`config.mk`:
```
export PLATFORM = asap7
export DESIGN_NAME = stream_max_min
export DESIGN_NICKNAME = d
export VERILOG_FILES = /design/src/rtl/stream_max_min.sv
export SDC_FILE = /design/constraint.sdc
export NUM_CORES = 1
export LEC_CHECK = 0
export BUFFER_PORTS_ARGS = -buffer_cell BUFx2_ASAP7_75t_R
export CAP_MARGIN = 20
export CORE_MARGIN = 0.75
export CORE_UTILIZATION = 32
export CORNER = TC
export CTS_CLUSTER_DIAMETER = 25
export CTS_CLUSTER_SIZE = 14
export DETAILED_ROUTE_END_ITERATION = 6
export PLACE_DENSITY = 0.58
export SLEW_MARGIN = 5
export SYNTH_ARGS = -nofsm -noshare
export SYNTH_HDL_FRONTEND = slang
export SYNTH_SLANG_ARGS = --single-unit
```
`constraint.sdc`:
```
# times in ps, capacitances in fF
create_clock -name clk -period 330 [get_ports clk]
set_input_delay 33 -clock clk [delete_from_list [all_inputs] [get_ports clk]]
set_output_delay 33 -clock clk [all_outputs]
set_load 1 [all_outputs]
```
`src/rtl/stream_max_min.sv`:
```
`default_nettype none
// ============================================================================
//  Module      : stream_max_min
//  Description : Collects a frame of FRAME_LEN samples over a valid/ready
//                stream, tracks the running maximum and minimum together
//                with the frame position of their first occurrence, and
//                presents the results through an output valid/ready handshake.
//  Revision    : 1.0 - initial sequential release
// ============================================================================
module stream_max_min #(
    parameter int WIDTH     = 4,
    parameter int FRAME_LEN = 4,
    parameter int SIGNED    = 0,
    parameter int IDX_W     = (FRAME_LEN > 1) ? $clog2(FRAME_LEN) : 1
) (
    input  logic             clk,
    input  logic             rst_n,
    input  logic             start,
    input  logic             in_valid,
    output logic             in_ready,
    input  logic [WIDTH-1:0] in_data,
    output logic             out_valid,
    input  logic             out_ready,
    output logic [WIDTH-1:0] max_val,
    output logic [WIDTH-1:0] min_val,
    output logic [IDX_W-1:0] max_idx,
    output logic [IDX_W-1:0] min_idx,
    output logic             busy
);

    localparam logic [1:0] c_idle    = 2'd0;
    localparam logic [1:0] c_collect = 2'd1;
    localparam logic [1:0] c_done    = 2'd2;

    localparam logic [IDX_W-1:0] c_last_idx = IDX_W'(FRAME_LEN - 1);

    logic [1:0]       r_state;
    logic [1:0]       w_next_state;
    logic [IDX_W-1:0] r_count;
    logic             w_accept;
    logic             w_last;
    logic             w_gt;
    logic             w_lt;

    // in_ready is a pure decode of the state flop, so no input reaches it
    assign w_accept = in_valid & in_ready;
    assign w_last   = (r_count == c_last_idx);

    // Sample-vs-extreme comparators; signedness fixed at elaboration
    generate
        if (SIGNED != 0) begin : g_cmp_signed
            assign w_gt = $signed(in_data) > $signed(max_val);
            assign w_lt = $signed(in_data) < $signed(min_val);
        end else begin : g_cmp_unsigned
            assign w_gt = in_data > max_val;
            assign w_lt = in_data < min_val;
        end
    endgenerate

    // State register
    always_ff @(posedge clk or negedge rst_n) begin
        if (!rst_n) begin
            r_state <= c_idle;
        end else begin
            r_state <= w_next_state;
        end
    end

    // Next-state logic: start only counts in IDLE, results leave on handshake
    always_comb begin
        w_next_state = r_state;
        case (r_state)
            c_idle: begin
                if (start) begin
                    w_next_state = c_collect;
                end
            end
            c_collect: begin
                if (w_accept && w_last) begin
                    w_next_state = c_done;
                end
            end
            c_done: begin
                if (out_ready) begin
                    w_next_state = c_idle;
                end
            end
            default: begin
                w_next_state = c_idle;
            end
        endcase
    end

    // Output decode from the registered state
    always_comb begin
        in_ready  = 1'b0;
        out_valid = 1'b0;
        busy      = 1'b0;
        case (r_state)
            c_collect: begin
                in_ready = 1'b1;
                busy     = 1'b1;
            end
            c_done: begin
                out_valid = 1'b1;
                busy      = 1'b1;
            end
            default: begin
                in_ready  = 1'b0;
                out_valid = 1'b0;
                busy      = 1'b0;
            end
        endcase
    end

    // Sample counter: cleared on start, held at the last index once the frame fills
    always_ff @(posedge clk or negedge rst_n) begin
        if (!rst_n) begin
            r_count <= '0;
        end else if ((r_state == c_idle) && start) begin
            r_count <= '0;
        end else if (w_accept && !w_last) begin
            r_count <= r_count + 1'b1;
        end
    end

    // Extreme tracking: first sample seeds both, strict compares keep earliest index
    always_ff @(posedge clk or negedge rst_n) begin
        if (!rst_n) begin
            max_val <= '0;
            min_val <= '0;
            max_idx <= '0;
            min_idx <= '0;
        end else if (w_accept) begin
            if (r_count == '0) begin
                max_val <= in_data;
                min_val <= in_data;
                max_idx <= '0;
                min_idx <= '0;
            end else begin
                if (w_gt) begin
                    max_val <= in_data;
                    max_idx <= r_count;
                end
                if (w_lt) begin
                    min_val <= in_data;
                    min_idx <= r_count;
                end
            end
        end
    end

endmodule
`default_nettype wire
```
# Word-level counts from Yosys, hierarchy flattened
# Cells that the tools add are included.
# totals
ram_bits	0
romBits	0
inputBits	9
wordCells	46
out_inout_bits	15
memories	0
regBits	16
latchBits	0
# classes
shifts	0
reduce_logical	13
n_mux	17
mul	0
eq_ne	6
add_sub_neg	1
n_bitwise	1
n_lt_le_gt_ge	2
n_div	0
# op_table
op	n
$mux 2	9
$mux 4	4
$ne 2x2->1 const B	3
$pmux 2 s3	1
$reduce_bool 2->1	3
$eq 2x2->1 const B	2
$gt 4x4->1	1
$logic_not 2->1	2
$lt 4x4->1	1
$reduce_and 2->1	2
$logic_and 1x1->1	3
$mux 1	3
$reduce_and 3->1	1
$add 2x1->2 const B	1
$eq 2x1->1 const B	1
$reduce_or 2->1	1
$and 1x1->1	1
$logic_not 1->1	1

# Logic depth before layout (Yosys ltp)
# Gate-level depths: netlist of run 1.
# logic_depth
depth_word	6
depth_mapped	6
mapped_depth_nobuf	4

# Worst setup path after synthesis of run 1
# No wires, ideal clock.
# synth_timing
kind	reg2reg
startpoint	register min_val[2]
endpoint	register min_val[0]
path_slack_ps	77.9
n_path_buf	0
setup_ps	21.2
period_less_slack_ps	252.1
required_ps	308.8
path_stages_with_launch	5
t_arrival_ps	230.9
path_cell_list	DFFASRHQNx1 -> XNOR2x1 -> OR5x2 -> NAND3x1 -> AO32x2
# synth_between
elab_chain_cells	3
# synth_lines
item	line	text
start: declaration	25	output logic [WIDTH-1:0] min_val,
start signal: assignment	137	min_val <= in_data;
start signal: assignment	146	min_val <= in_data;
$lt 4x4->1	56	assign w_lt = in_data < min_val;
$reduce_bool 2->1 (no source line)	n/a	
$reduce_and 2->1 (no source line)	n/a	
# No other way between the ends.
# A chain may end at the register's enable or synchronous reset.

# Worst setup path after layout of run 1
# layout_timing
startpoint	register r_count[0]
endpoint	register min_val[2]
# layout_between
elab_chain_cells	3
elab_cells_between_ends	4
cone_classes	1 x mux; 3 x reduce/logical
# layout_lines
item	line	text
start: declaration	39	logic [IDX_W-1:0] r_count;
start signal: assignment	123	r_count <= r_count + 1'b1;
$logic_not 2->1 (*)	135	if (r_count == '0) begin
$reduce_bool 2->1 (no source line)	n/a	
$reduce_and 2->1 (no source line)	n/a	
# Mark *: on every way between the ends. The rest lies on a longest branch, timed or not.

==> out/qor.csv, run 1 <==
stage,metric,value,unit
run_status,status,finished clean,
route,post_drt_wl_per_cell,1.43,um
clocking,cts.path.max_buffers,2,
global_routing,overflow,0,
sta,hold_viol_final,0,
clocking,root_buffer,BUFx2,
sta,fin_tns_setup,0,ps
clocking,cts_htree_levels,1,
finish,antenna_cells,0,
sta,hold_ws,6.08,ps
worst_setup_path,r2r_end,min_val[2],
sta,finalCritPeriodShare,81.7,%
power_and_ir_drop,power_leakage,11.3,nW
synth,synth_flop_cell,DFFASRHQNx1,
worst_setup_path,crit_arrival,300,ps
run,max_cap_violations,0,
global_routing,grt_max_degree,17,
clocking,path_clk_slew,29,ps
route,drt-vias-per-instance,5.58,
floorplan,die_w,8.27,um
placed_design,globalplace.congestion,0.509,
worst_setup_path,critPathBufInv,0,
synth,synth-seq-cells,16,
clocking,numCtsBuffers,3,
finish,fill_cells,235,
sta,rsz0062_at_grt,false,
route,wl_m3,127,um
synth,synth-seq-area-share,41.4,%
global_routing,grt_use_total,5.30,%
sta,tightest_slew,73.6,ps
floorplan,dieArea,68.3,um^2
route,drc,0,
finish,drive_gt1_share,39.7,%
placed_design,dp_hpwl,207,um
worst_setup_path,critical_path_class,register to register,
worst_setup_path,worst_setup_path_end_kind,register,
synth,syn_inst,102,
worst_setup_path,crit_family,simple AND/OR/NAND/NOR gates,
worst_setup_path,r2r_cells,4,
floorplan,core_area,43.7,um^2
synth,yosys_warnings,1,
synth,synth_xor_xnor_area_share,2.39,%
worst_setup_path,crit_chain,AND2x2 > OR5x2 > NAND3x1 > AO32x2,
route,ant_nets,0,
floorplan,num_rows,24,
clocking,clock_latency,44,ps
worst_setup_path,critPathSlowestCell,DFFASRHQNx1,
route,wl,270,um
synth,synth_adder_area_share,0,%
power_and_ir_drop,ir_drop,2740,uV
clocking,cts_tree,built,
route,firstDrtPassIters,3,
route,drt_iter0_drc,64,
synth,synth_compound_area_share,22.9,%
finish,stdcell_area,18.5,um^2
sta,timing.fmax,3.71,GHz
worst_setup_path,crit_fanout,9,
finish,nets,151,
finish,final_core_util,42.3,%
sta,slew_viol_final,0,
worst_setup_path,cpPeakStageDelay,92,ps
worst_setup_path,crit_cells,4,
power_and_ir_drop,total_power,0.353,mW
clocking,post-cts-setup-buffers,0,
sta,relSlewSlack,77.0,%
synth,async_reset_ff_share,100,%
sta,final.min_clock_period,270,ps
global_routing,grt_pass1_wl,458,um
route,drt-m2-wl,108,um
worst_setup_path,rr_startpoint,r_count[0],
placed_design,io_buffers,23,
synth,synth_comb_area_leader,simple AND/OR/NAND/NOR gates,
worst_setup_path,reg2reg_slack,60,ps
worst_setup_path,cp.required,360,ps
min_path,hold_path_class,input port to asynchronous set/reset pin,
floorplan,die_y,8.27,um
floorplan,start_util,33.5,%
route,wl_m4,25,um
placed_design,dpl-instance-area,18.0,um^2
power_and_ir_drop,cellPowerDensity,19100,nW/um^2
worst_setup_path,critPathLaunchType,register,
sta,setup_violations,0,
synth,synth.avg_cell_area,0.144,um^2
synth,synth.distinct_cells,31,
clocking,cts.sinks,16,
synth,syn_area,14.7,um^2
finish,syn2layout_area_growth,26.2,%
synth,synth-simple-area-share,24.4,%
sta,skew,3.28,ps
floorplan,io_pins,24,
global_routing,grt_pass1_vias,1054,
route,vias,1055,
## power breakdown
group / internal (mW) / total (mW) / switching, mW
combinational: 0.0974 / 0.190 / 0.0926
sequential: 0.0959 / 0.125 / 0.0296
clock: 0.0195 / 0.0380 / 0.0185
total: 0.213 / 0.353 / 0.141
## logic make-up after synthesis
family / count (synthesis)
other cells: 1
xor+xnor: 2
flops: 16
simple gates: 33
buf+inv: 23
compound gates: 27
## state kept, by name, indices dropped and copies added (netlist names)
register,flops
min_idx,2
r_state,2
min_val,4
r_count,2
max_val,4
max_idx,2
## layout make-up
| type | instances | area (um^2) | area share, % |
|---|---|---|---|
| Multi-Input combinational cell | 62 | 7.28 | 39.4 |
| Sequential cell | 16 | 6.07 | 32.8 |
| Timing Repair Buffer | 25 | 1.84 | 9.94 |
| Tap cell | 48 | 1.40 | 7.57 |
| Inverter | 18 | 0.816 | 4.42 |
| Tie cell | 16 | 0.700 | 3.79 |
| Clock buffer | 4 | 0.394 | 2.13 |
## cell usage after synthesis, types with 3 or more instances
| master | count | share of area (%) |
|---|---|---|
| AOI21x1 | 4 | 3.2 |
| AND4x1 | 8 | 5.6 |
| OA22x2 | 3 | 3.0 |
| DFFASRHQNx1 | 16 | 41 |
| AND2x2 | 9 | 5.4 |
| NAND2x1 | 4 | 2.4 |
| INVx1 | 17 | 5.1 |
| AO21x1 | 9 | 5.4 |
| BUFx2 | 3 | 1.5 |
| AO32x2 | 4 | 3.6 |
## worst max-delay path by stage
stage	start	slack, ps	end
floorplan	min_val[2]	78	min_val[0]
global placement	r_count[0]	65	min_val[0]
detailed placement	r_count[0]	61	min_val[2]
CTS	r_count[0]	60	min_val[2]
global route	r_count[0]	51	min_val[2]
finish	r_count[0]	60	min_val[2]
## placed cells by master (no fill, tap or decap), types with 2 or more instances in the layout
cell type / instances
AO21x1: 9
OR4x1: 2
BUFx2: 27
AOI21x1: 4
NAND2x1: 4
AO32x2: 4
INVx1: 17
OA22x2: 3
TIEHIx1: 16
DFFASRHQNx1: 16
AND4x1: 8
OR2x2: 2
AND2x2: 9
XNOR2x1: 2
NAND3x2: 2
## layer usage
layer	global-route usage (%)	vias to the layer above	share of wire, %
M5	2.01	0	3.3
M2	11.5	576	40
M4	2.21	12	9.3
M7	0	-	0
M6	0	0	0
M1	-	416	-
M3	10.1	51	47
## metrics by stage
stage                     std cells  setup slack, ps
after floorplan                 117             77.9
after global placement          184             65.4
after detailed placement        184             61.4
after CTS                       189             60.4
after global routing            189             50.9
final                           189             60.4
## timing repair
item	CTS	global route
hold buffers	1	0
endpoints found under the hold margin	16	0
gates resized for setup	0	0
Power figures use the tool's default switching activity.
==> run 2: changes to the inputs <==
--- a/config.mk
+++ b/config.mk
@@ -13,7 +13,7 @@
 export CTS_CLUSTER_DIAMETER = 25
 export CTS_CLUSTER_SIZE = 14
 export DETAILED_ROUTE_END_ITERATION = 6
-export PLACE_DENSITY = 0.58
+export PLACE_DENSITY = 0.6
 export SLEW_MARGIN = 5
 export SYNTH_ARGS = -nofsm -noshare
 export SYNTH_HDL_FRONTEND = slang
==> constraint.sdc (replaced) <==
# times in ps, capacitances in fF
create_clock -name clk -period 225 [get_ports clk]
set_input_delay 22.5 -clock clk [delete_from_list [all_inputs] [get_ports clk]]
set_output_delay 22.5 -clock clk [all_outputs]
set_load 1 [all_outputs]
==> run 2 against run 1 <==
Compared with the run above:
- the run now ends with negative setup slack unresolved
- sequential power increased by 37%
- via count rose by 9.1%
- sequential cell count is the same
- die area unchanged
- power up 63%
- clock-buffer cell count shrank 1
- first-iteration DRC count down 73%
- cell count grew 9.5%
- wire length grew 3.7%
- worst setup slack worse by 78 ps
- clock skew decreased by 0.31 ps
- critical endpoint is now max_val[2]
- largest cell class unchanged
- largest power group unchanged
- highest routed layer unchanged
==> out/qor.csv, run 2 (synthesized netlist as in run 1, its figures left out) <==
stage,metric,value,unit
worst_setup_path,worst_setup_path_end_kind,register,
floorplan,io_pins,24,
worst_setup_path,critPathLaunchType,register,
worst_setup_path,cp.required,252,ps
global_routing,grt_pass1_wl,477,um
route,wl,280,um
route,vias,1151,
power_and_ir_drop,power_leakage,13.8,nW
clocking,clock_latency,43,ps
global_routing,overflow,0,
power_and_ir_drop,ir_drop,4130,uV
floorplan,die_y,8.27,um
clocking,cts_htree_levels,1,
power_and_ir_drop,cellPowerDensity,28400,nW/um^2
sta,final.min_clock_period,242,ps
route,drc,0,
finish,syn2layout_area_growth,38.5,%
placed_design,io_buffers,23,
clocking,numCtsBuffers,3,
worst_setup_path,critPathSlowestCell,DFFASRHQNx1,
sta,rsz0062_at_grt,true,
min_path,hold_start,start,
sta,fin_tns_setup,-119,ps
run,max_cap_violations,0,
route,ant_nets,0,
clocking,cts.sinks,16,
sta,skew,2.98,ps
finish,top_regs,"max_val: 4 flops, min_val: 4 flops",
sta,setup_ws,-17.2,ps
run_status,status,finished with violations,
finish,stdcell_area,20.3,um^2
placed_design,globalplace.congestion,0.531,
clocking,cts_tree,built,
finish,final_core_util,46.4,%
sta,setup_violations,10,
min_path,hold_path_class,input port to register,
floorplan,start_util,33.5,%
finish,layout_commonest_cell,BUFx2,
worst_setup_path,cpPeakStageDelay,70,ps
clocking,root_buffer,BUFx2,
finish,nets,170,
global_routing,grt_pass1_vias,1107,
route,drt-vias-per-instance,5.56,
finish,fill_cells,242,
global_routing,grt_max_degree,17,
floorplan,dieArea,68.3,um^2
floorplan,core_area,43.7,um^2
global_routing,grt_use_total,5.53,%
sta,finalCritPeriodShare,108,%
sta,hold_viol_final,0,
finish,antenna_cells,0,
worst_setup_path,cp-startpoint,r_count[0],
floorplan,die_w,8.27,um
run_status,violations,negative setup slack,
worst_setup_path,crit_fanout,6,
route,post_drt_wl_per_cell,1.35,um
clocking,cts.path.max_buffers,2,
sta,timing.fmax,4.13,GHz
floorplan,num_rows,24,
sta,relSlewSlack,75.8,%
clocking,path_clk_slew,28,ps
worst_setup_path,rr_startpoint,r_count[0],
placed_design,dp_hpwl,216,um
finish,final_cell_mix,"BUFx2 (28), BUFx3 (19), INVx1 (16), DFFASRHQNx1 (16), TIEHIx1 (16)",
worst_setup_path,crit_chain,BUFx3 > AO222x2 > AO21x2 > NAND3x2 > AO21x1,
placed_design,dpl-instance-area,19.5,um^2
worst_setup_path,crit_arrival,269,ps
sta,slew_viol_final,0,
worst_setup_path,critical_path_class,register to register,
finish,drive_gt1_share,49.1,%
route,drt_iter0_drc,17,
route,firstDrtPassIters,2,
sta,tightest_slew,77.6,ps
[run 2: cell type report]
cell class                      count  area (um^2)  share of cell area, %
Multi-Input combinational cell     62         7.60                   37.4
Inverter                           18        0.831                   4.09
Sequential cell                    16         6.07                   29.9
Tie cell                           16        0.700                   3.45
Timing Repair Buffer               44         3.48                   17.2
Tap cell                           48         1.40                   6.90
Clock buffer                        3        0.219                   1.08
[run 2: repair_timing]
action / CTS / global route
pin swaps: 7 / 2
resized for setup: 2 / 2
endpoints found under the hold margin: 17 / 0
setup buffers: 4 / 0
setup endpoints to repair: 12 / 12
hold buffers: 3 / 0
[run 2: final timing paths]
path                              end  slack (ps)  cells after the start
max                        max_val[2]         -17                      5
min                        r_count[1]           6                      3
max reg2reg                max_val[2]         -17                      5
min reg2reg                min_idx[1]          56                      1
max in group asynchronous  min_val[2]         188                      3
min in group asynchronous  min_idx[1]          11                      3
[run 2: worst max-delay path: cells and delay by family, from the launching register on]
family | cells | cell delay (ps)
buf+inv | 1 | 26
compound gates | 3 | 101
simple gates | 1 | 28
flops | 1 | 70
[run 2: power by group]
| part | switching, mW | leakage, nW | total, mW | internal [mW] |
|---|---|---|---|---|
| clock network | 0.0257 | 0.205 | 0.0396 | 0.0139 |
| registers | 0.0307 | 2.82 | 0.171 | 0.141 |
| logic | 0.167 | 10.7 | 0.365 | 0.198 |
| total | 0.223 | 13.8 | 0.575 | 0.353 |
[run 2: stage by stage]
stage / total power [mW] / hold WS (ps) / setup slack [ps] / std cells
floorplan: 0.417 / 1.34 / -15.1 / 117
global placement: 0.522 / 34.2 / -12.0 / 198
detailed placement: 0.526 / 34.0 / -14.3 / 198
CTS: 0.578 / 3.97 / -17.1 / 207
global route: 0.603 / 3.00 / -25.6 / 207
finish: 0.575 / 5.65 / -17.2 / 207
[run 2: layer usage]
| metal | vias up | wire length [um] | global-route usage, % |
|---|---|---|---|
| M1 | 451 | - | - |
| M5 | 0 | 6 | 1.88 |
| M7 | - | 0 | 0 |
| M6 | 0 | 0 | 0 |
| M2 | 627 | 106 | 11.7 |
| M3 | 63 | 143 | 11.2 |
| M4 | 10 | 23 | 2.03 |
